Note: the PDK is modified. The flow below ran on ASAP7 with modified .lib files, in which the cells' delays, pin capacitances and power were randomly rescaled. The results are therefore not those of the original ASAP7. The other PDK files (.lef, .gds, wire RC) are unchanged.

File: src/rtl/sram_readback.sv
// sram_readback
// Read-side engine for the capture SRAM. After a capture, it walks the
// sample memory backwards from the last written word for a programmed
// number of words. Reads have one cycle of latency. The words leave as a
// valid/ready stream with a byte-lane keep and a last flag. A 2-entry skid
// FIFO absorbs downstream backpressure so no in-flight read data is lost.
//
// Ports:
//   clk, rst          clock; asynchronous active-high reset
//   start             one-cycle pulse that begins a readback
//   start_addr        address of the last written word (read first)
//   read_count        number of words to read, 0..MSZ
//   lane_mask         byte lanes to report on out_tkeep
//   abort             synchronous cancel of an active readback
//   mem_rd_en/addr    memory read strobe and address
//   mem_rd_data       read data, valid one cycle after mem_rd_en
//   out_t*            downstream stream (valid/ready/last/keep/data)
//   busy              readback in progress
//   done              one-cycle pulse after the last word is transferred
module sram_readback #(
   parameter int MSZ = 6144,
   parameter int MAW = 13,
   parameter int MDW = 32,
   parameter int MKW = 4
) (
   input  logic           clk,
   input  logic           rst,
   input  logic           start,
   input  logic [MAW-1:0] start_addr,
   input  logic [MAW:0]   read_count,
   input  logic [MKW-1:0] lane_mask,
   input  logic           abort,
   output logic           mem_rd_en,
   output logic [MAW-1:0] mem_rd_addr,
   input  logic [MDW-1:0] mem_rd_data,
   output logic           out_tvalid,
   input  logic           out_tready,
   output logic           out_tlast,
   output logic [MKW-1:0] out_tkeep,
   output logic [MDW-1:0] out_tdata,
   output logic           busy,
   output logic           done
);

   localparam logic [1:0] IDLE  = 2'd0;
   localparam logic [1:0] READ  = 2'd1;
   localparam logic [1:0] DRAIN = 2'd2;

   localparam logic [MAW-1:0] ADDR_TOP = MAW'(MSZ - 1);
   localparam logic [MAW-1:0] ADDR_ONE = MAW'(1);
   localparam logic [MAW:0]   CNT_ONE  = (MAW+1)'(1);

   logic [1:0]     state;
   logic [MAW-1:0] addr;
   logic [MAW:0]   remaining;
   logic [MKW-1:0] keep;
   logic           inflight;
   logic           inflight_last;

   logic [MDW-1:0] fifo_data [2];
   logic           fifo_last [2];
   logic           rd_ptr;
   logic           wr_ptr;
   logic [1:0]     fifo_count;

   logic           pop;
   logic           push;
   logic           flush;
   logic           issue;
   logic [2:0]     credit;

   // Stream side is a direct view of the FIFO head. Data, last and keep are
   // forced to zero while nothing is valid so idle outputs look like reset.
   assign out_tvalid  = (fifo_count != 2'd0);
   assign out_tdata   = out_tvalid ? fifo_data[rd_ptr] : '0;
   assign out_tlast   = out_tvalid ? fifo_last[rd_ptr] : 1'b0;
   assign out_tkeep   = out_tvalid ? keep : '0;
   assign mem_rd_en   = issue;
   assign mem_rd_addr = addr;

   // Issue decision. Credit is the number of FIFO slots already claimed by
   // stored words plus the word on the memory bus. A word leaving the head
   // this cycle frees its slot in time for the new read to land, which is
   // what allows one word per cycle with only two entries. The abort cycle
   // issues nothing, so the flush cannot race a new read.
   always_comb begin
      pop    = out_tvalid & out_tready;
      push   = inflight;
      flush  = abort && (state != IDLE);
      credit = {1'b0, fifo_count} + {2'b00, inflight} - {2'b00, pop};
      issue  = (state == READ) && (remaining != '0) && !abort && (credit < 3'd2);
   end

   // Control FSM: latches the request, walks the address downward with wrap
   // at zero, and waits in DRAIN for the last-tagged word to be accepted.
   // A zero-length request only produces a done pulse.
   always_ff @(posedge clk or posedge rst) begin
      if (rst) begin
         state         <= IDLE;
         addr          <= '0;
         remaining     <= '0;
         keep          <= '0;
         busy          <= 1'b0;
         done          <= 1'b0;
         inflight      <= 1'b0;
         inflight_last <= 1'b0;
      end else begin
         done          <= 1'b0;
         inflight      <= issue;
         inflight_last <= issue && (remaining == CNT_ONE);
         case (state)
            IDLE: begin
               if (start) begin
                  if (read_count != '0) begin
                     addr      <= start_addr;
                     remaining <= read_count;
                     keep      <= lane_mask;
                     busy      <= 1'b1;
                     state     <= READ;
                  end else begin
                     done <= 1'b1;
                  end
               end
            end
            READ: begin
               if (abort) begin
                  busy  <= 1'b0;
                  state <= IDLE;
               end else if (issue) begin
                  addr      <= (addr == '0) ? ADDR_TOP : addr - ADDR_ONE;
                  remaining <= remaining - CNT_ONE;
                  if (remaining == CNT_ONE) begin
                     state <= DRAIN;
                  end
               end
            end
            DRAIN: begin
               if (abort) begin
                  busy  <= 1'b0;
                  state <= IDLE;
               end else if (pop && out_tlast) begin
                  done  <= 1'b1;
                  busy  <= 1'b0;
                  state <= IDLE;
               end
            end
            default: begin
               state <= IDLE;
            end
         endcase
      end
   end

   // Two-entry skid FIFO. Read data is captured the cycle after the issue,
   // together with its last tag. Push and pop may happen in the same cycle.
   // An abort discards everything stored, and the flush also drops a word
   // that is still on the memory bus.
   always_ff @(posedge clk or posedge rst) begin
      if (rst) begin
         fifo_data[0] <= '0;
         fifo_data[1] <= '0;
         fifo_last[0] <= 1'b0;
         fifo_last[1] <= 1'b0;
         rd_ptr       <= 1'b0;
         wr_ptr       <= 1'b0;
         fifo_count   <= 2'd0;
      end else if (flush) begin
         rd_ptr     <= 1'b0;
         wr_ptr     <= 1'b0;
         fifo_count <= 2'd0;
      end else begin
         if (push) begin
            fifo_data[wr_ptr] <= mem_rd_data;
            fifo_last[wr_ptr] <= inflight_last;
            wr_ptr            <= ~wr_ptr;
         end
         if (pop) begin
            rd_ptr <= ~rd_ptr;
         end
         case ({push, pop})
            2'b10:   fifo_count <= fifo_count + 2'd1;
            2'b01:   fifo_count <= fifo_count - 2'd1;
            default: fifo_count <= fifo_count;
         endcase
      end
   end

endmodule

File: config.mk
export PLATFORM = asap7
export DESIGN_NAME = sram_readback
export DESIGN_NICKNAME = d
export VERILOG_FILES = /design/src/rtl/sram_readback.sv
export SDC_FILE = /design/constraint.sdc
export NUM_CORES = 1
export LEC_CHECK = 0
export BUFFER_PORTS_ARGS = -buffer_cell BUFx4_ASAP7_75t_R
export CAP_MARGIN = 20
export CORE_MARGIN = 1.5
export CORE_UTILIZATION = 40
export CORNER = TC
export CTS_CLUSTER_DIAMETER = 30
export DETAILED_ROUTE_END_ITERATION = 8
export SYNTH_ARGS = -nofsm -noshare
export SYNTH_HDL_FRONTEND = slang
export SYNTH_SLANG_ARGS = --single-unit
export TC_NLDM_LIB_FILES = /design/modified/asap7sc7p5t_AO_RVT_TT_nldm_211120.lib /design/modified/asap7sc7p5t_INVBUF_RVT_TT_nldm_220122.lib /design/modified/asap7sc7p5t_OA_RVT_TT_nldm_211120.lib /design/modified/asap7sc7p5t_SIMPLE_RVT_TT_nldm_211120.lib /design/modified/asap7sc7p5t_SEQ_RVT_TT_nldm_220123.lib
export TNS_END_PERCENT = 10
File: constraint.sdc
# times in ps, capacitances in fF
create_clock -name clk -period 471 [get_ports clk]
set_input_delay 94.2 -clock clk [delete_from_list [all_inputs] [get_ports clk]]
set_output_delay 94.2 -clock clk [all_outputs]
set_load 0.5 [all_outputs]
File: asap7_excerpts/config.mk
# Some lines of asap7/config.mk
# A value set with ?= is a default, which the design's own settings replace.
export DONT_USE_CELLS          = *x1p*_ASAP7* *xp*_ASAP7*
export DONT_USE_CELLS          += SDF* ICG*
export MIN_ROUTING_LAYER       ?= M2
export MIN_CLK_ROUTING_LAYER   ?= M4
export MAX_ROUTING_LAYER       ?= M7
File: asap7_excerpts/tech.lef
# Some lines of asap7/lef/asap7_tech_1x_201209.lef
LAYER M2
  TYPE ROUTING ;
  DIRECTION HORIZONTAL ;
  WIDTH 0.018 ;
  PITCH 0.045 0.036 ;
END M2
LAYER M3
  TYPE ROUTING ;
  DIRECTION VERTICAL ;
  PITCH 0.036 ;
  WIDTH 0.018 ;
END M3
LAYER M4
  TYPE ROUTING ;
  DIRECTION HORIZONTAL ;
  PITCH 0.048 ;
  WIDTH 0.024 ;
END M4
LAYER M5
  TYPE ROUTING ;
  DIRECTION VERTICAL ;
  PITCH 0.048 ;
  WIDTH 0.024 ;
END M5
LAYER M6
  TYPE ROUTING ;
  DIRECTION HORIZONTAL ;
  PITCH 0.064 ;
  WIDTH 0.032 ;
END M6
LAYER M7
  TYPE ROUTING ;
  DIRECTION VERTICAL ;
  PITCH 0.064 ;
  WIDTH 0.032 ;
  TYPE ROUTING ;
  DIRECTION VERTICAL ;
END M7
# Some lines of asap7/lef/asap7sc7p5t_28_R_1x_220121a.lef
SITE asap7sc7p5t
  CLASS CORE ;
  SIZE 0.054 BY 0.270 ;
END asap7sc7p5t
File: asap7_excerpts/setRC.tcl
# Some lines of asap7/setRC.tcl
# kohm/um and fF/um, for estimates until the routed wires are extracted.
set_layer_rc -layer M2 -resistance 4.62311E-02 -capacitance 1.84542E-01
set_layer_rc -layer M3 -resistance 3.63251E-02 -capacitance 1.53955E-01
set_layer_rc -layer M4 -resistance 2.03083E-02 -capacitance 1.89434E-01
set_layer_rc -layer M5 -resistance 1.93005E-02 -capacitance 1.71593E-01
set_layer_rc -layer M6 -resistance 1.18619E-02 -capacitance 1.76146E-01
set_layer_rc -layer M7 -resistance 1.25311E-02 -capacitance 1.47030E-01
set_wire_rc -signal -resistance 3.23151E-02 -capacitance 1.73323E-01
set_wire_rc -clock -resistance 5.13971E-02 -capacitance 1.44549E-01
File: asap7_excerpts/modified/cells.lib
/* modified .lib: these are not the original PDK's values */
/* An excerpt, not the whole library; the values are the modified ones that the flow read. Cells:
   for some kinds of gate, the type with the most instances after synthesis of the first run. Some
   cells of the worst setup path after synthesis of the first run are included. Delay tables are
   given for some arcs of that path, cut to the rows and columns near its slews and loads. Where
   several tables fit an arc's edges, the slowest sets its delay; tables that set no delay on this
   path are left out. The other tables are samples, cut to their first index points. Units and
   nominal conditions, the same in each file, are given once. Other cells, attributes and tables are
   omitted. */
/* /design/modified/asap7sc7p5t_AO_RVT_TT_nldm_211120.lib (modified) */
library (asap7sc7p5t_AO_RVT_TT_nldm_211120) {
  delay_model : table_lookup;
  capacitive_load_unit (1,ff);
  leakage_power_unit : "1pW";
  time_unit : "1ps";
  voltage_unit : "1V";
  nom_voltage : 0.7;
  lu_table_template (delay_template_7x7_x1) {
    variable_1 : input_net_transition;
    variable_2 : total_output_net_capacitance;
  }
  cell (AO21x1_ASAP7_75t_R) {
    area : 0.08748;
    leakage_power () {
      value : 208.693;
    }
    pin (Y) {
      direction : output;
      function : "(A1 * A2) + (B)";
      timing () {
        related_pin : "A1";
        timing_sense : positive_unate;
        timing_type : combinational;
        cell_rise (delay_template_7x7_x1) {
          index_1 ("5, 10, 20");
          index_2 ("0.72, 1.44, 2.88");
          values ( \
            "19.8576, 23.7552, 30.8374", \
            "21.1771, 25.0728, 32.1485", \
            "23.6008, 27.5006, 34.5908" \
          );
        }
      }
    }
    pin (A1) {
      direction : input;
      capacitance : 0.683911;
    }
    pin (A2) {
      direction : input;
      capacitance : 0.701125;
    }
    pin (B) {
      direction : input;
      capacitance : 0.702007;
    }
  }
}
/* /design/modified/asap7sc7p5t_INVBUF_RVT_TT_nldm_220122.lib (modified) */
library (asap7sc7p5t_INVBUF_RVT_TT_nldm_211120) {
  lu_table_template (delay_template_7x7_x1) {
    variable_1 : input_net_transition;
    variable_2 : total_output_net_capacitance;
  }
  cell (BUFx2_ASAP7_75t_R) {
    area : 0.0729;
    leakage_power () {
      value : 225.103;
    }
    pin (Y) {
      direction : output;
      function : "A";
      timing () {
        related_pin : "A";
        timing_sense : positive_unate;
        timing_type : combinational;
        cell_rise (delay_template_7x7_x1) {
          index_1 ("20, 40, 80");
          index_2 ("2.88, 5.76");
          values ( \
            "40.824, 50.4562", \
            "49.664, 59.3966", \
            "61.5808, 71.384" \
          );
        }
      }
    }
    pin (A) {
      direction : input;
      capacitance : 0.55565;
    }
  }
  cell (INVx1_ASAP7_75t_R) {
    area : 0.04374;
    leakage_power () {
      value : 69.576;
    }
    pin (Y) {
      direction : output;
      function : "!A";
      timing () {
        related_pin : "A";
        timing_sense : negative_unate;
        timing_type : combinational;
        cell_rise (delay_template_7x7_x1) {
          index_1 ("5, 10, 20");
          index_2 ("0.72, 1.44, 2.88");
          values ( \
            "7.73601, 11.0222, 17.4446", \
            "9.74328, 13.0098, 19.3904", \
            "12.9844, 17.1008, 23.7044" \
          );
        }
      }
    }
    pin (A) {
      direction : input;
      capacitance : 0.570334;
    }
  }
}
/* /design/modified/asap7sc7p5t_OA_RVT_TT_nldm_211120.lib (modified) */
library (asap7sc7p5t_OA_RVT_TT_nldm_211120) {
  lu_table_template (delay_template_7x7_x1) {
    variable_1 : input_net_transition;
    variable_2 : total_output_net_capacitance;
  }
  power_lut_template (power_template_7x7_x1) {
    variable_1 : input_transition_time;
    variable_2 : total_output_net_capacitance;
  }
  cell (OA211x2_ASAP7_75t_R) {
    area : 0.11664;
    pin (Y) {
      direction : output;
      function : "(A1 * B * C) + (A2 * B * C)";
      timing () {
        related_pin : "B";
        timing_sense : positive_unate;
        timing_type : combinational;
        when : "(A1 * !A2 * C)";
        cell_rise (delay_template_7x7_x1) {
          index_1 ("40, 80");
          index_2 ("1.44, 2.88, 5.76");
          values ( \
            "50.7963, 56.648, 66.6632", \
            "60.374, 66.5224, 76.6812" \
          );
        }
      }
    }
    pin (A1) {
      direction : input;
      capacitance : 0.63452;
    }
    pin (A2) {
      direction : input;
      capacitance : 0.67198;
    }
    pin (B) {
      direction : input;
      capacitance : 0.511956;
    }
    pin (C) {
      direction : input;
      capacitance : 0.52579;
    }
  }
  cell (OA21x2_ASAP7_75t_R) {
    area : 0.10206;
    leakage_power () {
      value : 199.161;
    }
    pin (Y) {
      direction : output;
      function : "(A1 * B) + (A2 * B)";
      internal_power () {
        related_pin : "B";
        when : "(!A1 * A2)";
        rise_power (power_template_7x7_x1) {
          index_1 ("5, 10");
          index_2 ("1.44, 2.88");
          values ( \
            "0.286625, 0.300476", \
            "0.280515, 0.293948" \
          );
        }
      }
    }
    pin (A1) {
      direction : input;
      capacitance : 0.721089;
    }
    pin (A2) {
      direction : input;
      capacitance : 0.760358;
    }
    pin (B) {
      direction : input;
      capacitance : 0.74445;
    }
  }
}
/* /design/modified/asap7sc7p5t_SIMPLE_RVT_TT_nldm_211120.lib (modified) */
library (asap7sc7p5t_SIMPLE_RVT_TT_nldm_211120) {
  lu_table_template (delay_template_7x7_x1) {
    variable_1 : input_net_transition;
    variable_2 : total_output_net_capacitance;
  }
  power_lut_template (power_template_7x7_x1) {
    variable_1 : input_transition_time;
    variable_2 : total_output_net_capacitance;
  }
  cell (AND2x2_ASAP7_75t_R) {
    area : 0.08748;
    leakage_power () {
      value : 173.752;
    }
    pin (Y) {
      direction : output;
      function : "(A * B)";
      timing () {
        related_pin : "A";
        timing_sense : positive_unate;
        timing_type : combinational;
        cell_rise (delay_template_7x7_x1) {
          index_1 ("5, 10, 20");
          index_2 ("1.44, 2.88");
          values ( \
            "20.9951, 24.8666", \
            "22.3038, 26.1636", \
            "24.7981, 28.6513" \
          );
        }
      }
    }
    pin (A) {
      direction : input;
      capacitance : 0.531659;
    }
    pin (B) {
      direction : input;
      capacitance : 0.578954;
    }
  }
  cell (NAND2x1_ASAP7_75t_R) {
    area : 0.08748;
    leakage_power () {
      value : 160.574;
    }
    pin (Y) {
      direction : output;
      function : "(!A) + (!B)";
      timing () {
        related_pin : "A";
        timing_sense : negative_unate;
        timing_type : combinational;
        cell_rise (delay_template_7x7_x1) {
          index_1 ("40, 80");
          index_2 ("2.88, 5.76");
          values ( \
            "49.1822, 66.894", \
            "67.2467, 89.2708" \
          );
        }
      }
      internal_power () {
        related_pin : "B";
        rise_power (power_template_7x7_x1) {
          index_1 ("5, 10, 20");
          index_2 ("0.72, 1.44");
          values ( \
            "0.199712, 0.207656", \
            "0.191855, 0.198079", \
            "0.184083, 0.188819" \
          );
        }
      }
    }
    pin (A) {
      direction : input;
      capacitance : 0.980281;
    }
    pin (B) {
      direction : input;
      capacitance : 0.980428;
    }
  }
  cell (NOR2x1_ASAP7_75t_R) {
    area : 0.08748;
    leakage_power () {
      value : 90.2691;
    }
    pin (Y) {
      direction : output;
      function : "(!A * !B)";
      timing () {
        related_pin : "A";
        timing_sense : negative_unate;
        timing_type : combinational;
        cell_rise (delay_template_7x7_x1) {
          index_1 ("5, 10, 20");
          index_2 ("0.72, 1.44");
          values ( \
            "10.7305, 13.9744", \
            "12.469, 15.7384", \
            "15.2291, 18.8672" \
          );
        }
      }
    }
    pin (A) {
      direction : input;
      capacitance : 0.971319;
    }
    pin (B) {
      direction : input;
      capacitance : 0.986665;
    }
  }
  cell (OR3x1_ASAP7_75t_R) {
    area : 0.08748;
    leakage_power () {
      value : 89.8957;
    }
    pin (Y) {
      direction : output;
      function : "(A) + (B) + (C)";
      timing () {
        related_pin : "A";
        timing_sense : positive_unate;
        timing_type : combinational;
        cell_rise (delay_template_7x7_x1) {
          index_1 ("5, 10, 20");
          index_2 ("0.72, 1.44");
          values ( \
            "16.0987, 19.8016", \
            "18.1263, 21.8222", \
            "21.605, 25.3099" \
          );
        }
      }
    }
    pin (A) {
      direction : input;
      capacitance : 0.597424;
    }
    pin (B) {
      direction : input;
      capacitance : 0.558593;
    }
    pin (C) {
      direction : input;
      capacitance : 0.558881;
    }
  }
  cell (TIEHIx1_ASAP7_75t_R) {
    area : 0.04374;
    leakage_power () {
      value : 0.885601;
    }
    pin (H) {
      direction : output;
      function : "1";
    }
  }
  cell (XNOR2x2_ASAP7_75t_R) {
    area : 0.16038;
    leakage_power () {
      value : 340.613;
    }
    pin (Y) {
      direction : output;
      function : "(A * B) + (!A * !B)";
      timing () {
        related_pin : "A";
        timing_sense : positive_unate;
        timing_type : combinational;
        when : "B";
        cell_rise (delay_template_7x7_x1) {
          index_1 ("5, 10");
          index_2 ("1.44, 2.88, 5.76");
          values ( \
            "35.0802, 41.0005, 51.1676", \
            "36.9299, 42.8494, 53.0184" \
          );
        }
      }
    }
    pin (A) {
      direction : input;
      capacitance : 1.22555;
    }
    pin (B) {
      direction : input;
      capacitance : 1.18484;
    }
  }
}
/* /design/modified/asap7sc7p5t_SEQ_RVT_TT_nldm_220123.lib (modified) */
library (asap7sc7p5t_SEQ_RVT_TT_nldm_220123) {
  lu_table_template (delay_template_7x7) {
    variable_1 : input_net_transition;
    variable_2 : total_output_net_capacitance;
  }
  power_lut_template (passive_power_template_7x1) {
    variable_1 : input_transition_time;
  }
  cell (DFFASRHQNx1_ASAP7_75t_R) {
    area : 0.37908;
    leakage_power () {
      value : 441.489;
    }
    pin (QN) {
      direction : output;
      function : "IQN";
      timing () {
        related_pin : "CLK";
        timing_sense : non_unate;
        timing_type : rising_edge;
        cell_fall (delay_template_7x7) {
          index_1 ("5, 10, 20");
          index_2 ("1.44, 2.88, 5.76, 11.52");
          values ( \
            "80.8049, 93.4304, 112.097, 142.141", \
            "83.2025, 95.8341, 114.501, 144.552", \
            "87.8715, 100.506, 119.175, 149.229" \
          );
        }
      }
    }
    pin (CLK) {
      direction : input;
      capacitance : 0.407351;
      internal_power () {
        when : "(!D * !RESETN * !SETN * !QN)";
        rise_power (passive_power_template_7x1) {
          index_1 ("5, 10");
          values ( \
            "0.267014, 0.264108" \
          );
        }
      }
    }
    pin (D) {
      direction : input;
      capacitance : 0.494278;
    }
    pin (RESETN) {
      direction : input;
      capacitance : 0.651015;
    }
    pin (SETN) {
      direction : input;
      capacitance : 0.949916;
    }
    ff (IQN,IQNN) {
      clear : "!SETN";
      clocked_on : "CLK";
      next_state : "!D";
      preset : "!RESETN";
    }
  }
}
# results with the modified .lib
# == Yosys cells after proc, flatten, opt, wreduce, memory -nomap -nowiden ==
# Cells that the tools add are included.
# classes
add_sub_neg,6
n_mul,0
n_div,0
order_cmp,4
eq_ne,13
shift,0
mux,51
bitwise,6
n_reduce_logical,24
# ops
cell,n
2-to-1 mux 32 bit,5
2-to-1 mux 13 bit,5
bitwise mux 64 bit,1
2-to-1 mux 14 bit,4
demux 32 bit (select 1 bit),1
case mux 14 bit (2 select lines),1
nonzero test 14 bit,2
case mux 13 bit (2 select lines),1
2-to-1 mux 1 bit,18
2-to-1 mux 2 bit,8
AND reduction 5 bit,3
== test 14 x 1 -> 1 bit (second input constant),1
subtractor 14 x 1 -> 14 bit (second input constant),1
zero test 13 bit,1
subtractor 13 x 1 -> 13 bit (second input constant),1
!= test 2 bit (second input constant),5
nonzero test 2 bit,5
logical AND 1 bit,7
!= test 3 bit (second input constant),2
case mux 2 bit (3 select lines),1
nonzero test 3 bit,2
== test 2 x 1 -> 1 bit (second input constant),2
== test 2 bit (second input constant),2
greater-or-equal comparator 2 bit (second input constant),2
other kinds (20),23
# word_totals
register_bits,107
latch_bits,0
mem_bits_rw,0
mem_bits_ro,0
in_bits,68
output_inout_bits,54
wordCells,119
n_memories,0

# == Logic depth before layout (Yosys ltp) ==
# Gate-level depths: netlist of the first run.
# depth
ltp_word,9
mapped_depth,9
ltp_nobuf,6

# == Least setup slack after synthesis of the first run ==
# Ideal clock, no wire load.
# synth_timing
path_type,reg-to-output
startpoint,register fifo_count[0]
endpoint,output port out_tdata[10]
t_arrival_ps,334.6
required_ps,376.8
path_slack_ps,42.2
path_stages_with_launch,5
n_path_buf,2
cell_sequence,DFFASRHQNx1 > NAND2x1 > BUFx2 > BUFx2 > OA211x2
# synth_via
elab_chain_len,2
# synth_lines
element,line,text
"start, declared",64,logic [1:0] fifo_count;
"start signal, assigned",181,2'b10: fifo_count <= fifo_count + 2'd1;
"start signal, assigned",182,2'b01: fifo_count <= fifo_count - 2'd1;
"start signal, assigned",183,default: fifo_count <= fifo_count;
nonzero test 2 bit,74,assign out_tvalid = (fifo_count != 2'd0);
2-to-1 mux 32 bit,75,assign out_tdata = out_tvalid ? fifo_data[rd_ptr] : '0;
"end, declared",40,"output logic [MDW-1:0] out_tdata,"
# No other way between the ends.

# == Final worst setup path of the first run ==
# layout_timing
startpoint,register fifo_count[0]
endpoint,output port out_tdata[19]
# The elaborated chain is that of the path after synthesis.

# == Use of the excerpt's cells after synthesis of the first run ==
# synth_cells_by_type
cell,n,area_um2
NAND2x1,108,9.448
DFFASRHQNx1,107,40.562
OA21x2,106,10.818
INVx1,71,3.106
OA211x2,33,3.849
BUFx2,28,2.041
AND2x2,21,1.837
AO21x1,16,1.400
OR3x1,8,0.700
NOR2x1,5,0.437
XNOR2x2,3,0.481
TIEHIx1,1,0.044
types not in the excerpt (26),133,15.907
all cells,640,90.629

# == Cell delays on the worst setup path before layout of the first run ==
# Ideal clock, no wire load.
# synth_launch
path_type,reg-to-output
launch_clock_arrival_ps,0.0
# synth_arcs
cell,arc,edge_in_out,in_slew_ps,fanout,output_load_fF,cell_delay_ps,t_out_ps
DFFASRHQNx1,CLK->QN,rise->fall,0.0,5,4.36,100.6,100.6
NAND2x1,A->Y,fall->rise,66.1,5,2.95,61.4,162.1
BUFx2,A->Y,rise->rise,68.9,10,5.21,66.2,228.2
BUFx2,A->Y,rise->rise,44.7,10,5.12,58.6,286.9
OA211x2,B->Y,rise->rise,43.0,1,0.50,47.7,334.6
# synth_path_end
t_arrival_ps,334.6
required_ps,376.8
path_slack_ps,42.2

# results with the modified .lib
==> flow_summary.ini, run 1 <==
[timing]
post_route_minimum_period_ps = 534
rsz0062_at_grt = yes
setup_viol = 39
worst_clock_skew_ps = 7.63
max_slew_margin = 0.596
achievable-frequency_mhz = 1870
final.setup.worst_slack_ps = -62.6
finalSetupTns_ps = -2193
worst_margin_slew_ps = 129
final-max-slew-violation-count = 0
period_share = 1.13
finalHoldViolCount = 0

[synthesis]
yosys.cell_types.count = 38
synth_top_cells_by_area = DFFASRHQNx1_ASAP7_75t_R (45%), OA21x2_ASAP7_75t_R (12%), NAND2x1_ASAP7_75t_R (10%)
netlist_area_um2 = 90.6
synthesis.instances = 640
post-synth-top-area-cell = DFFASRHQNx1_ASAP7_75t_R
netlist.area_leader.share = 0.448
synth-seq-area-share = 0.448
synthesis.area_per_instance_um2 = 0.142
yosys_register_bits = 107
ys_warn_count = 1

[critical_path]
crit-reg2reg-launch = fifo_count[1]
reg2reg_slack_ps = 0.3
critical_path.reg2reg.endpoint = mem_rd_addr[12]
stage_delay_of_the_slowest_cell_on_the_critical_path_ps = 111
cell_family_with_most_cp_delay = flip-flops
critPathLaunchType = flip-flop
endpoint = out_tdata[19]
critical_path.endpoint_type = output port
worstSetupPathDepth = 4
worst-path-max-fanout = 8
crit_start = fifo_count[0]
worst_ep_required_time_ps = 377
cp.buffers_inverters = 2
timing.critical_path.cells = NAND2x2 -> BUFx6f -> OA211x2 -> BUFx6f
worst_r2r_path_depth = 9
crit_path_most_repeated_cell = BUFx6f_ASAP7_75t_R
worstPathArrival_ps = 439
crit_slowest_cell = DFFASRHQNx1_ASAP7_75t_R
critical_path_class = flip-flop to output port

[pwr]
power.leakage_nw = 128
pwr_density_cell_mw_per_mm2 = 15100
ir_worst_vdd_v = 0.00456

[clock_network]
cts-htree-levels = 3
clock_tree_from_tritoncts = done
cts_hold_buffers = 0
clkSlewWorstSetupHoldPaths_ps = 45
cts_max_path_buffers = 2
numCtsBuffers = 9
clock_latency_on_the_worst_skew_pair_ps = 112
cts.root.buffer_cell = BUFx4_ASAP7_75t_R
cts_sinks = 107

[placed_design]
placedInstanceArea_um2 = 111
place_congestion = 0.541
hpwl_um = 1530
dpl_worst_slack_ps = 22.6
buffer_ports.inserted = 121

[global_route]
groute.usage.overall = 0.0816
grt_overflow_total = 0
grt_pass1_wl_um = 3470
first_global_vias = 6595
grt_max_degree = 41

[routing]
average_wire_per_standard_cell_um = 2.21
drt-vias-per-instance = 6.96
count_of_tritonroute_iterations_in_the_first_routing_pass = 4
ant_nets = 0
drt_wl_total_um = 2200
drc = 0
vias_post_dr = 6944
drtIter0Drc = 186

[run_status]
outcome = complete, but fails checks
failed_checks = negative setup slack

[final_layout]
layout.nets = 952
finish.instance_area_um2 = 115
fillerInstances = 1171
area.sequential_um2 = 40.6
area_taken_by_multi_input_logic_gates_um2 = 42.7
num_antenna_cells = 0
share_of_cells_above_drive_strength_1 = 0.421
area_growth_syn_to_layout_pct = 27.3

[die]
die_x_um = 18.1
core_area_um2 = 223
placementRows = 55
fp.dieArea_um2 = 326
chip_height_um = 18.1
io-pin-count = 122
start_util = 0.407

[flow_run]
max_cap_viol_count = 0

[hold_path]
hold_path.class = input pin to async pin
cell type report:
type / instances / area share
Clock buffer: 11 / 0.0107
Tap cell: 110 / 0.0278
Sequential cell: 107 / 0.352
Tie cell: 107 / 0.0406
Timing Repair Buffer: 173 / 0.169
Inverter: 72 / 0.0281
Multi-Input combinational cell: 414 / 0.370
Clock inverter: 3 / 0.00228
worst register-to-register path, stage by stage (launching register included):
cell                     delay, ps
DFFASRHQNx1_ASAP7_75t_R        109
BUFx3_ASAP7_75t_R               52
OA21x2_ASAP7_75t_R              32
NOR2x1_ASAP7_75t_R              19
AO221x2_ASAP7_75t_R             54
INVx5_ASAP7_75t_R               14
BUFx6f_ASAP7_75t_R              42
BUFx6f_ASAP7_75t_R              48
OA211x2_ASAP7_75t_R             53
OAI22x1_ASAP7_75t_R             23
stage by stage:
step / instances / util / hold slack, ps / total power [mW]
2_1_floorplan: 746 / - / 81.3 / 1.23
3_3_place_gp: 970 / 0.497 / 85.3 / 1.49
3_5_place_dp: 970 / 0.497 / 85.8 / 1.50
4_1_cts: 997 / 0.517 / 7.32 / 1.74
5_1_grt: 997 / 0.517 / 5.50 / 1.80
6_report: 997 / 0.517 / 10.4 / 1.74
repair_timing:
| action | 4_1_cts | 5_1_grt |
|---|---|---|
| gates cloned | 8 | 0 |
| pin swaps | 26 | 6 |
| gates resized for setup | 71 | 9 |
| setup buffers | 5 | 0 |
| setup endpoints to repair | 39 | 44 |
sequential cells by signal, indices dropped and copies added (netlist names):
| signal | cells |
|---|---|
| inflight_last | 1 |
| inflight | 1 |
| rd_ptr | 1 |
| fifo_last | 2 |
| fifo_count | 2 |
| fifo_data | 64 |
| mem_rd_addr | 13 |
| busy | 1 |
| keep | 4 |
| state | 2 |
| done | 1 |
| wr_ptr | 1 |
| remaining | 14 |
logic make-up (layout without fill, tap and decap cells):
family	count (synthesis)	in the layout	synth area share
compound gates	216	216	0.269
simple gates	194	194	0.194
buf+inv	118	259	0.0820
flops	107	107	0.448
xor+xnor	4	4	0.00708
other cells	1	107	0.000483
metal layers:
layer,routed length [µm],track usage,up-vias
M7,0,0,-
M2,869,0.191,3900
M3,1090,0.166,395
M4,161,0.0157,81
M1,-,-,2568
M5,86,0.0246,0
M6,0,0,0
placed cells by master, fill, tap and decap left out, types with 15 or more instances in the layout:
cell type,count
TIEHIx1_ASAP7_75t_R,107
BUFx4_ASAP7_75t_R,99
OAI22x1_ASAP7_75t_R,15
AND3x1_ASAP7_75t_R,18
AND2x2_ASAP7_75t_R,21
NAND2x1_ASAP7_75t_R,107
AND4x1_ASAP7_75t_R,15
OA21x2_ASAP7_75t_R,106
INVx1_ASAP7_75t_R,70
BUFx6f_ASAP7_75t_R,44
AO21x1_ASAP7_75t_R,16
OA211x2_ASAP7_75t_R,33
BUFx3_ASAP7_75t_R,29
DFFASRHQNx1_ASAP7_75t_R,107
where the power goes:
part / total, mW / internal, mW / switching, mW
Sequential: 0.555 / 0.443 / 0.112
Clock: 0.154 / 0.0721 / 0.0815
Combinational: 1.03 / 0.694 / 0.337
how the worst min path moves through the flow:
stage	to	start	slack (ps)
finish	fifo_data[33]	rst	10
global route	fifo_data[36]	rst	5
CTS	remaining[13]	rst	7
detailed placement	busy	busy	86
global placement	busy	busy	85
floorplan	busy	busy	81
Yosys cell counts, drive strengths merged:
cell type / number
OA211: 33
AO32: 1
BUF: 46
AO22: 7
AOI22: 6
OAI21: 7
OAI22: 15
TIEHI: 1
AND3: 18
AND2: 21
OA21: 106
AND4: 16
DFFASRHQN: 107
AOI211: 1
NOR2: 5
XNOR2: 3
INV: 72
OR3: 8
AOI21: 13
NAND3: 1
AO21: 17
OR4: 6
OA22: 7
AO221: 2
OR5: 5
OR2: 4
XOR2: 1
NAND2: 108
AND5: 2
AOI221: 1
No activity file was read; power rests on OpenSTA's default activity.
==> run 2, diff against run 1 <==
--- a/config.mk
+++ b/config.mk
@@ -12,6 +12,7 @@
 export CORNER = TC
 export CTS_CLUSTER_DIAMETER = 30
 export DETAILED_ROUTE_END_ITERATION = 8
+export GPL_TIMING_DRIVEN = 0
 export SYNTH_ARGS = -nofsm -noshare
 export SYNTH_HDL_FRONTEND = slang
 export SYNTH_SLANG_ARGS = --single-unit
# results with the modified .lib
==> run 2 against run 1 <==
The run still ends with negative setup slack unresolved. Fmax about the same. Hold slack got worse by 3.7 ps. Routed wire length increased by 7.7%. Sequential share of layout area decreased by 1.4 points. Largest cell class unchanged.
==> flow_summary.ini, run 2 (synthesis results as in run 1) <==
[die]
die_x_um = 18.1
placementRows = 55
chip_height_um = 18.1
core_area_um2 = 223
fp.dieArea_um2 = 326
io-pin-count = 122
start_util = 0.407

[critical_path]
critPathLaunchType = flip-flop
worst_ep_required_time_ps = 377
cell_family_with_most_cp_delay = buffers and inverters
worstPathArrival_ps = 440
crit_start = fifo_count[0]
critical_path.endpoint_type = output port
stage_delay_of_the_slowest_cell_on_the_critical_path_ps = 107
crit_path_most_repeated_cell = BUFx6f_ASAP7_75t_R
crit-reg2reg-launch = fifo_count[1]
crit_slowest_cell = DFFASRHQNx1_ASAP7_75t_R
worst-path-max-fanout = 7
worst_r2r_path_depth = 10
endpoint = out_tdata[3]
cp.buffers_inverters = 3
critical_path_class = flip-flop to output port
reg2reg_slack_ps = -36
worstSetupPathDepth = 5
timing.critical_path.cells = NAND2x2 -> BUFx6f -> BUFx6f -> OA211x2 -> BUFx4
critical_path.reg2reg.endpoint = remaining[10]

[global_route]
grt_overflow_total = 0
grt_max_degree = 40
grt_pass1_wl_um = 3620
first_global_vias = 6585
groute.usage.overall = 0.0868

[pwr]
pwr_density_cell_mw_per_mm2 = 15300
ir_worst_vdd_v = 0.00494
power.leakage_nw = 140

[timing]
final-max-slew-violation-count = 0
period_share = 1.13
final.setup.worst_slack_ps = -63.0
achievable-frequency_mhz = 1870
worst_margin_slew_ps = 122
rsz0062_at_grt = yes
post_route_minimum_period_ps = 534
setup_viol = 64
finalHoldViolCount = 0
finalSetupTns_ps = -2672
max_slew_margin = 0.618
worst_clock_skew_ps = 8.04

[final_layout]
area_growth_syn_to_layout_pct = 32.5
share_of_cells_above_drive_strength_1 = 0.443
largest-register = fifo_data
most_used_cells_in_the_layout_excluding_fill_and_tap_cells = DFFASRHQNx1_ASAP7_75t_R (107), TIEHIx1_ASAP7_75t_R (107), OA21x2_ASAP7_75t_R (106), BUFx4_ASAP7_75t_R (101), NAND2x1_ASAP7_75t_R (100)
fin_cells = 1021
largest_reg_flops = 64
finish.instance_area_um2 = 120
fillerInstances = 1193
num_antenna_cells = 0
layout.nets = 974

[routing]
average_wire_per_standard_cell_um = 2.32
dr_wl_m3_um = 1170
vias_post_dr = 7179
ant_nets = 0
top_layer = M5
m2_length_um = 941
drc = 0
detailroute.wirelength.m4_um = 182
drt-vias-per-instance = 7.03
drtIter0Drc = 151
count_of_tritonroute_iterations_in_the_first_routing_pass = 4
drt_wl_total_um = 2370

[flow_run]
max_cap_viol_count = 0

[clock_network]
cts-htree-levels = 3
cts_hold_buffers = 0
clkSlewWorstSetupHoldPaths_ps = 47
clock_tree_from_tritoncts = done
numCtsBuffers = 9
clock_latency_on_the_worst_skew_pair_ps = 113
cts.root.buffer_cell = BUFx4_ASAP7_75t_R
cts_max_path_buffers = 2
cts_sinks = 107

[placed_design]
buffer_ports.inserted = 121
place_inst = 979
place_congestion = 0.535
dpl_worst_slack_ps = -46.1
hpwl_um = 1700
placedInstanceArea_um2 = 112

[hold_path]
hold_path.class = input pin to async pin

[run_status]
outcome = complete, but fails checks
failed_checks = negative setup slack
## run 2: what timing repair did
action                     4_1_cts  5_1_grt
setup endpoints to repair      115      126
resized for setup               92       39
setup buffers                   22        2
pin swaps                       29       22
gates cloned                     3        0
## run 2: how the worst min path moves through the flow
stage / cells past startpoint / end / slack [ps] / start
finish: 2 / remaining[3] / 7 / rst
global route: 2 / remaining[3] / 3 / rst
CTS: 2 / fifo_data[7] / 4 / rst
detailed placement: 1 / busy / 87 / busy
global placement: 1 / busy / 84 / busy
floorplan: 1 / busy / 81 / busy
## run 2: final cells by class
type | count | area, µm² | share of cell area
Multi-Input combinational cell | 414 | 43.1 | 0.359
Sequential cell | 107 | 40.6 | 0.338
Timing Repair Buffer | 150 | 17.4 | 0.145
Buffer | 45 | 5.92 | 0.0493
Tie cell | 107 | 4.68 | 0.0390
Inverter | 72 | 3.28 | 0.0273
Tap cell | 110 | 3.21 | 0.0267
Clock buffer | 13 | 1.43 | 0.0119
Clock inverter | 3 | 0.496 | 0.00413
## run 2: power breakdown
| part | internal [mW] | leakage, nW | switching [mW] | total, mW |
|---|---|---|---|---|
| Clock | 0.0813 | 3.37 | 0.0858 | 0.167 |
| Sequential | 0.443 | 29.7 | 0.113 | 0.557 |
| Combinational | 0.756 | 107 | 0.353 | 1.11 |
| Total | 1.28 | 140 | 0.552 | 1.83 |
## run 2: metal layers
| metal | vias to the layer above | track usage |
|---|---|---|
| M1 | 2614 | - |
| M2 | 4060 | 0.205 |
| M3 | 427 | 0.177 |
| M4 | 78 | 0.0192 |
| M5 | 0 | 0.0221 |
| M6 | 0 | 0 |
| M7 | - | 0 |
## run 2: through the flow
stage / utilization / hold WS [ps] / total power [mW]
after floorplan: - / 81.3 / 1.23
after global routing: 0.539 / 2.63 / 1.89
final: 0.539 / 6.69 / 1.83
after global placement: 0.497 / 84.5 / 1.49
after CTS: 0.532 / 4.09 / 1.79
after detailed placement: 0.501 / 86.8 / 1.50
==> run 3, diff against run 2 <==
--- a/config.mk
+++ b/config.mk
@@ -7,12 +7,15 @@
 export LEC_CHECK = 0
 export BUFFER_PORTS_ARGS = -buffer_cell BUFx4_ASAP7_75t_R
 export CAP_MARGIN = 20
+export CELL_PAD_IN_SITES_DETAIL_PLACEMENT = 1
+export CELL_PAD_IN_SITES_GLOBAL_PLACEMENT = 1
 export CORE_MARGIN = 1.5
 export CORE_UTILIZATION = 40
 export CORNER = TC
 export CTS_CLUSTER_DIAMETER = 30
 export DETAILED_ROUTE_END_ITERATION = 8
 export GPL_TIMING_DRIVEN = 0
+export PLACE_DENSITY_LB_ADDON = 0.1
 export SYNTH_ARGS = -nofsm -noshare
 export SYNTH_HDL_FRONTEND = slang
 export SYNTH_SLANG_ARGS = --single-unit
# results with the modified .lib
==> run 3 against run 2 <==
The run still ends with negative setup slack unresolved. Global-route usage grew 0.49 points. Non-clock buffer count is 6 lower. Via count increased by 1.4%. Clock-buffer cell count decreased by 1. Sequential share of layout area grew 0.76 points. Worst setup slack got worse by 2.1 ps. Critical path depth down 1. Critical path type unchanged. Largest cell class unchanged. Largest power group unchanged.
==> flow_summary.ini, run 3 (synthesis results as in run 1) <==
[run_status]
outcome = complete, but fails checks
failed_checks = negative setup slack

[critical_path]
cp.buffers_inverters = 3
crit_slowest_cell = DFFASRHQNx1_ASAP7_75t_R
worst_ep_required_time_ps = 377
timing.critical_path.cells = BUFx6f -> BUFx3 -> OA211x2 -> BUFx4
critical_path_class = flip-flop to output port
stage_delay_of_the_slowest_cell_on_the_critical_path_ps = 109
critPathLaunchType = flip-flop
crit_start = rd_ptr
worstPathArrival_ps = 442
critical_path.endpoint_type = output port
worst-path-max-fanout = 10
crit-reg2reg-launch = fifo_count[1]
cell_family_with_most_cp_delay = buffers and inverters

[timing]
finalHoldViolCount = 0
rsz0062_at_grt = yes
period_share = 1.14
final.setup.worst_slack_ps = -65.1
setup_viol = 126
final-max-slew-violation-count = 0
worst_clock_skew_ps = 8.75
post_route_minimum_period_ps = 536
finalSetupTns_ps = -3848
worst_margin_slew_ps = 106
achievable-frequency_mhz = 1870
max_slew_margin = 0.670

[final_layout]
area_growth_syn_to_layout_pct = 29.6
share_of_cells_above_drive_strength_1 = 0.433
layout.nets = 968
finish.instance_area_um2 = 117
most_used_cells_in_the_layout_excluding_fill_and_tap_cells = BUFx4_ASAP7_75t_R (122), DFFASRHQNx1_ASAP7_75t_R (107), TIEHIx1_ASAP7_75t_R (107), OA21x2_ASAP7_75t_R (106), NAND2x1_ASAP7_75t_R (106)
largest-register = fifo_data
largest_reg_flops = 64
layout_commonest_cell = BUFx4_ASAP7_75t_R
num_antenna_cells = 0

[routing]
count_of_tritonroute_iterations_in_the_first_routing_pass = 4
average_wire_per_standard_cell_um = 2.46
drt-vias-per-instance = 7.17
drt_wl_total_um = 2490
drtIter0Drc = 130
m2_length_um = 1010
detailroute.wirelength.m4_um = 206
vias_post_dr = 7279
ant_nets = 0
top_layer = M5
dr_wl_m3_um = 1190
drc = 0

[die]
chip_height_um = 18.1
fp.dieArea_um2 = 326
start_util = 0.407
placementRows = 55
die_x_um = 18.1
io-pin-count = 122
core_area_um2 = 223

[placed_design]
buffer_ports.inserted = 121
place_congestion = 0.564
placedInstanceArea_um2 = 112
hpwl_um = 1810

[global_route]
grt_overflow_total = 0
groute.usage.overall = 0.0918
grt_max_degree = 46
grt_pass1_wl_um = 3810
first_global_vias = 6937

[hold_path]
hold_path.class = input pin to flip-flop
holdCritStartpoint = start_addr[8]

[pwr]
ir_worst_vdd_v = 0.00413
pwr_density_cell_mw_per_mm2 = 15100
power.leakage_nw = 132
totalPowerFinal_mw = 1.78

[clock_network]
numCtsBuffers = 9
cts_max_path_buffers = 2
clock_latency_on_the_worst_skew_pair_ps = 116
cts-htree-levels = 3
clock_tree_from_tritoncts = done
cts.root.buffer_cell = BUFx4_ASAP7_75t_R
cts_sinks = 107
clkSlewWorstSetupHoldPaths_ps = 49

[flow_run]
max_cap_viol_count = 0
[run 3: worst paths after layout]
path                                       end  cells past startpoint  slack (ps)
worst max-delay path              out_tdata[3]                      4         -65
worst min-delay path            mem_rd_addr[8]                      3          14
worst max register to register    remaining[9]                     11         -48
worst min register to register            busy                      1          83
max in group asynchronous        inflight_last                      5         239
min in group asynchronous       mem_rd_addr[5]                      3          21
[run 3: per-stage QoR]
| stage | std cells | worst slack, ps | utilization | hold slack [ps] |
|---|---|---|---|---|
| finish | 1015 | -65.1 | 0.527 | 14.4 |
| global route | 1015 | -80.5 | 0.527 | 5.07 |
| CTS | 1013 | -69.8 | 0.524 | 9.69 |
| detailed placement | 979 | -52.7 | 0.501 | 84.7 |
| global placement | 977 | -46.5 | 0.497 | 84.6 |
| floorplan | 746 | 42.2 | - | 81.3 |
[run 3: layer usage]
| metal | GRT usage | up-vias |
|---|---|---|
| M4 | 0.0202 | 85 |
| M5 | 0.0268 | 0 |
| M2 | 0.222 | 4162 |
| M6 | 0 | 0 |
| M3 | 0.180 | 430 |
| M7 | 0 | - |
| M1 | - | 2602 |
[run 3: cell type report]
| cell class | instances | area (µm²) |
|---|---|---|
| inverter | 72 | 3.28 |
| tap | 110 | 3.21 |
| buffer | 45 | 5.22 |
| clock inverter | 4 | 0.423 |
| multi-input combinational | 414 | 42.7 |
| tie | 107 | 4.68 |
| timing repair buffer | 144 | 15.7 |
| sequential | 107 | 40.6 |
| clock buffer | 12 | 1.60 |
| fill | 1529 | 106 |
[run 3: worst register-to-register path, delay by kind of cell, from the launching register on]
family / cells / stage delay [ps]
buffers and inverters: 6 / 200
AO/OA/AOI/OAI: 4 / 172
flip-flops: 1 / 108
AND/OR/NAND/NOR: 1 / 19
[run 3: what timing repair did]
item | in CTS | in global routing
hold endpoints to repair | 24 | 0
hold buffers | 1 | 0
endpoints found under the setup margin | 116 | 125
resized for setup | 46 | 15
setup buffers | 17 | 2
pin swaps | 8 | 15
gates cloned | 1 | 0
[run 3: report_power, final]
part | switching, mW | leakage (nW) | total [mW] | internal (mW)
clock network | 0.0918 | 4.19 | 0.193 | 0.101
logic | 0.341 | 98.2 | 1.03 | 0.685
registers | 0.113 | 29.7 | 0.557 | 0.443
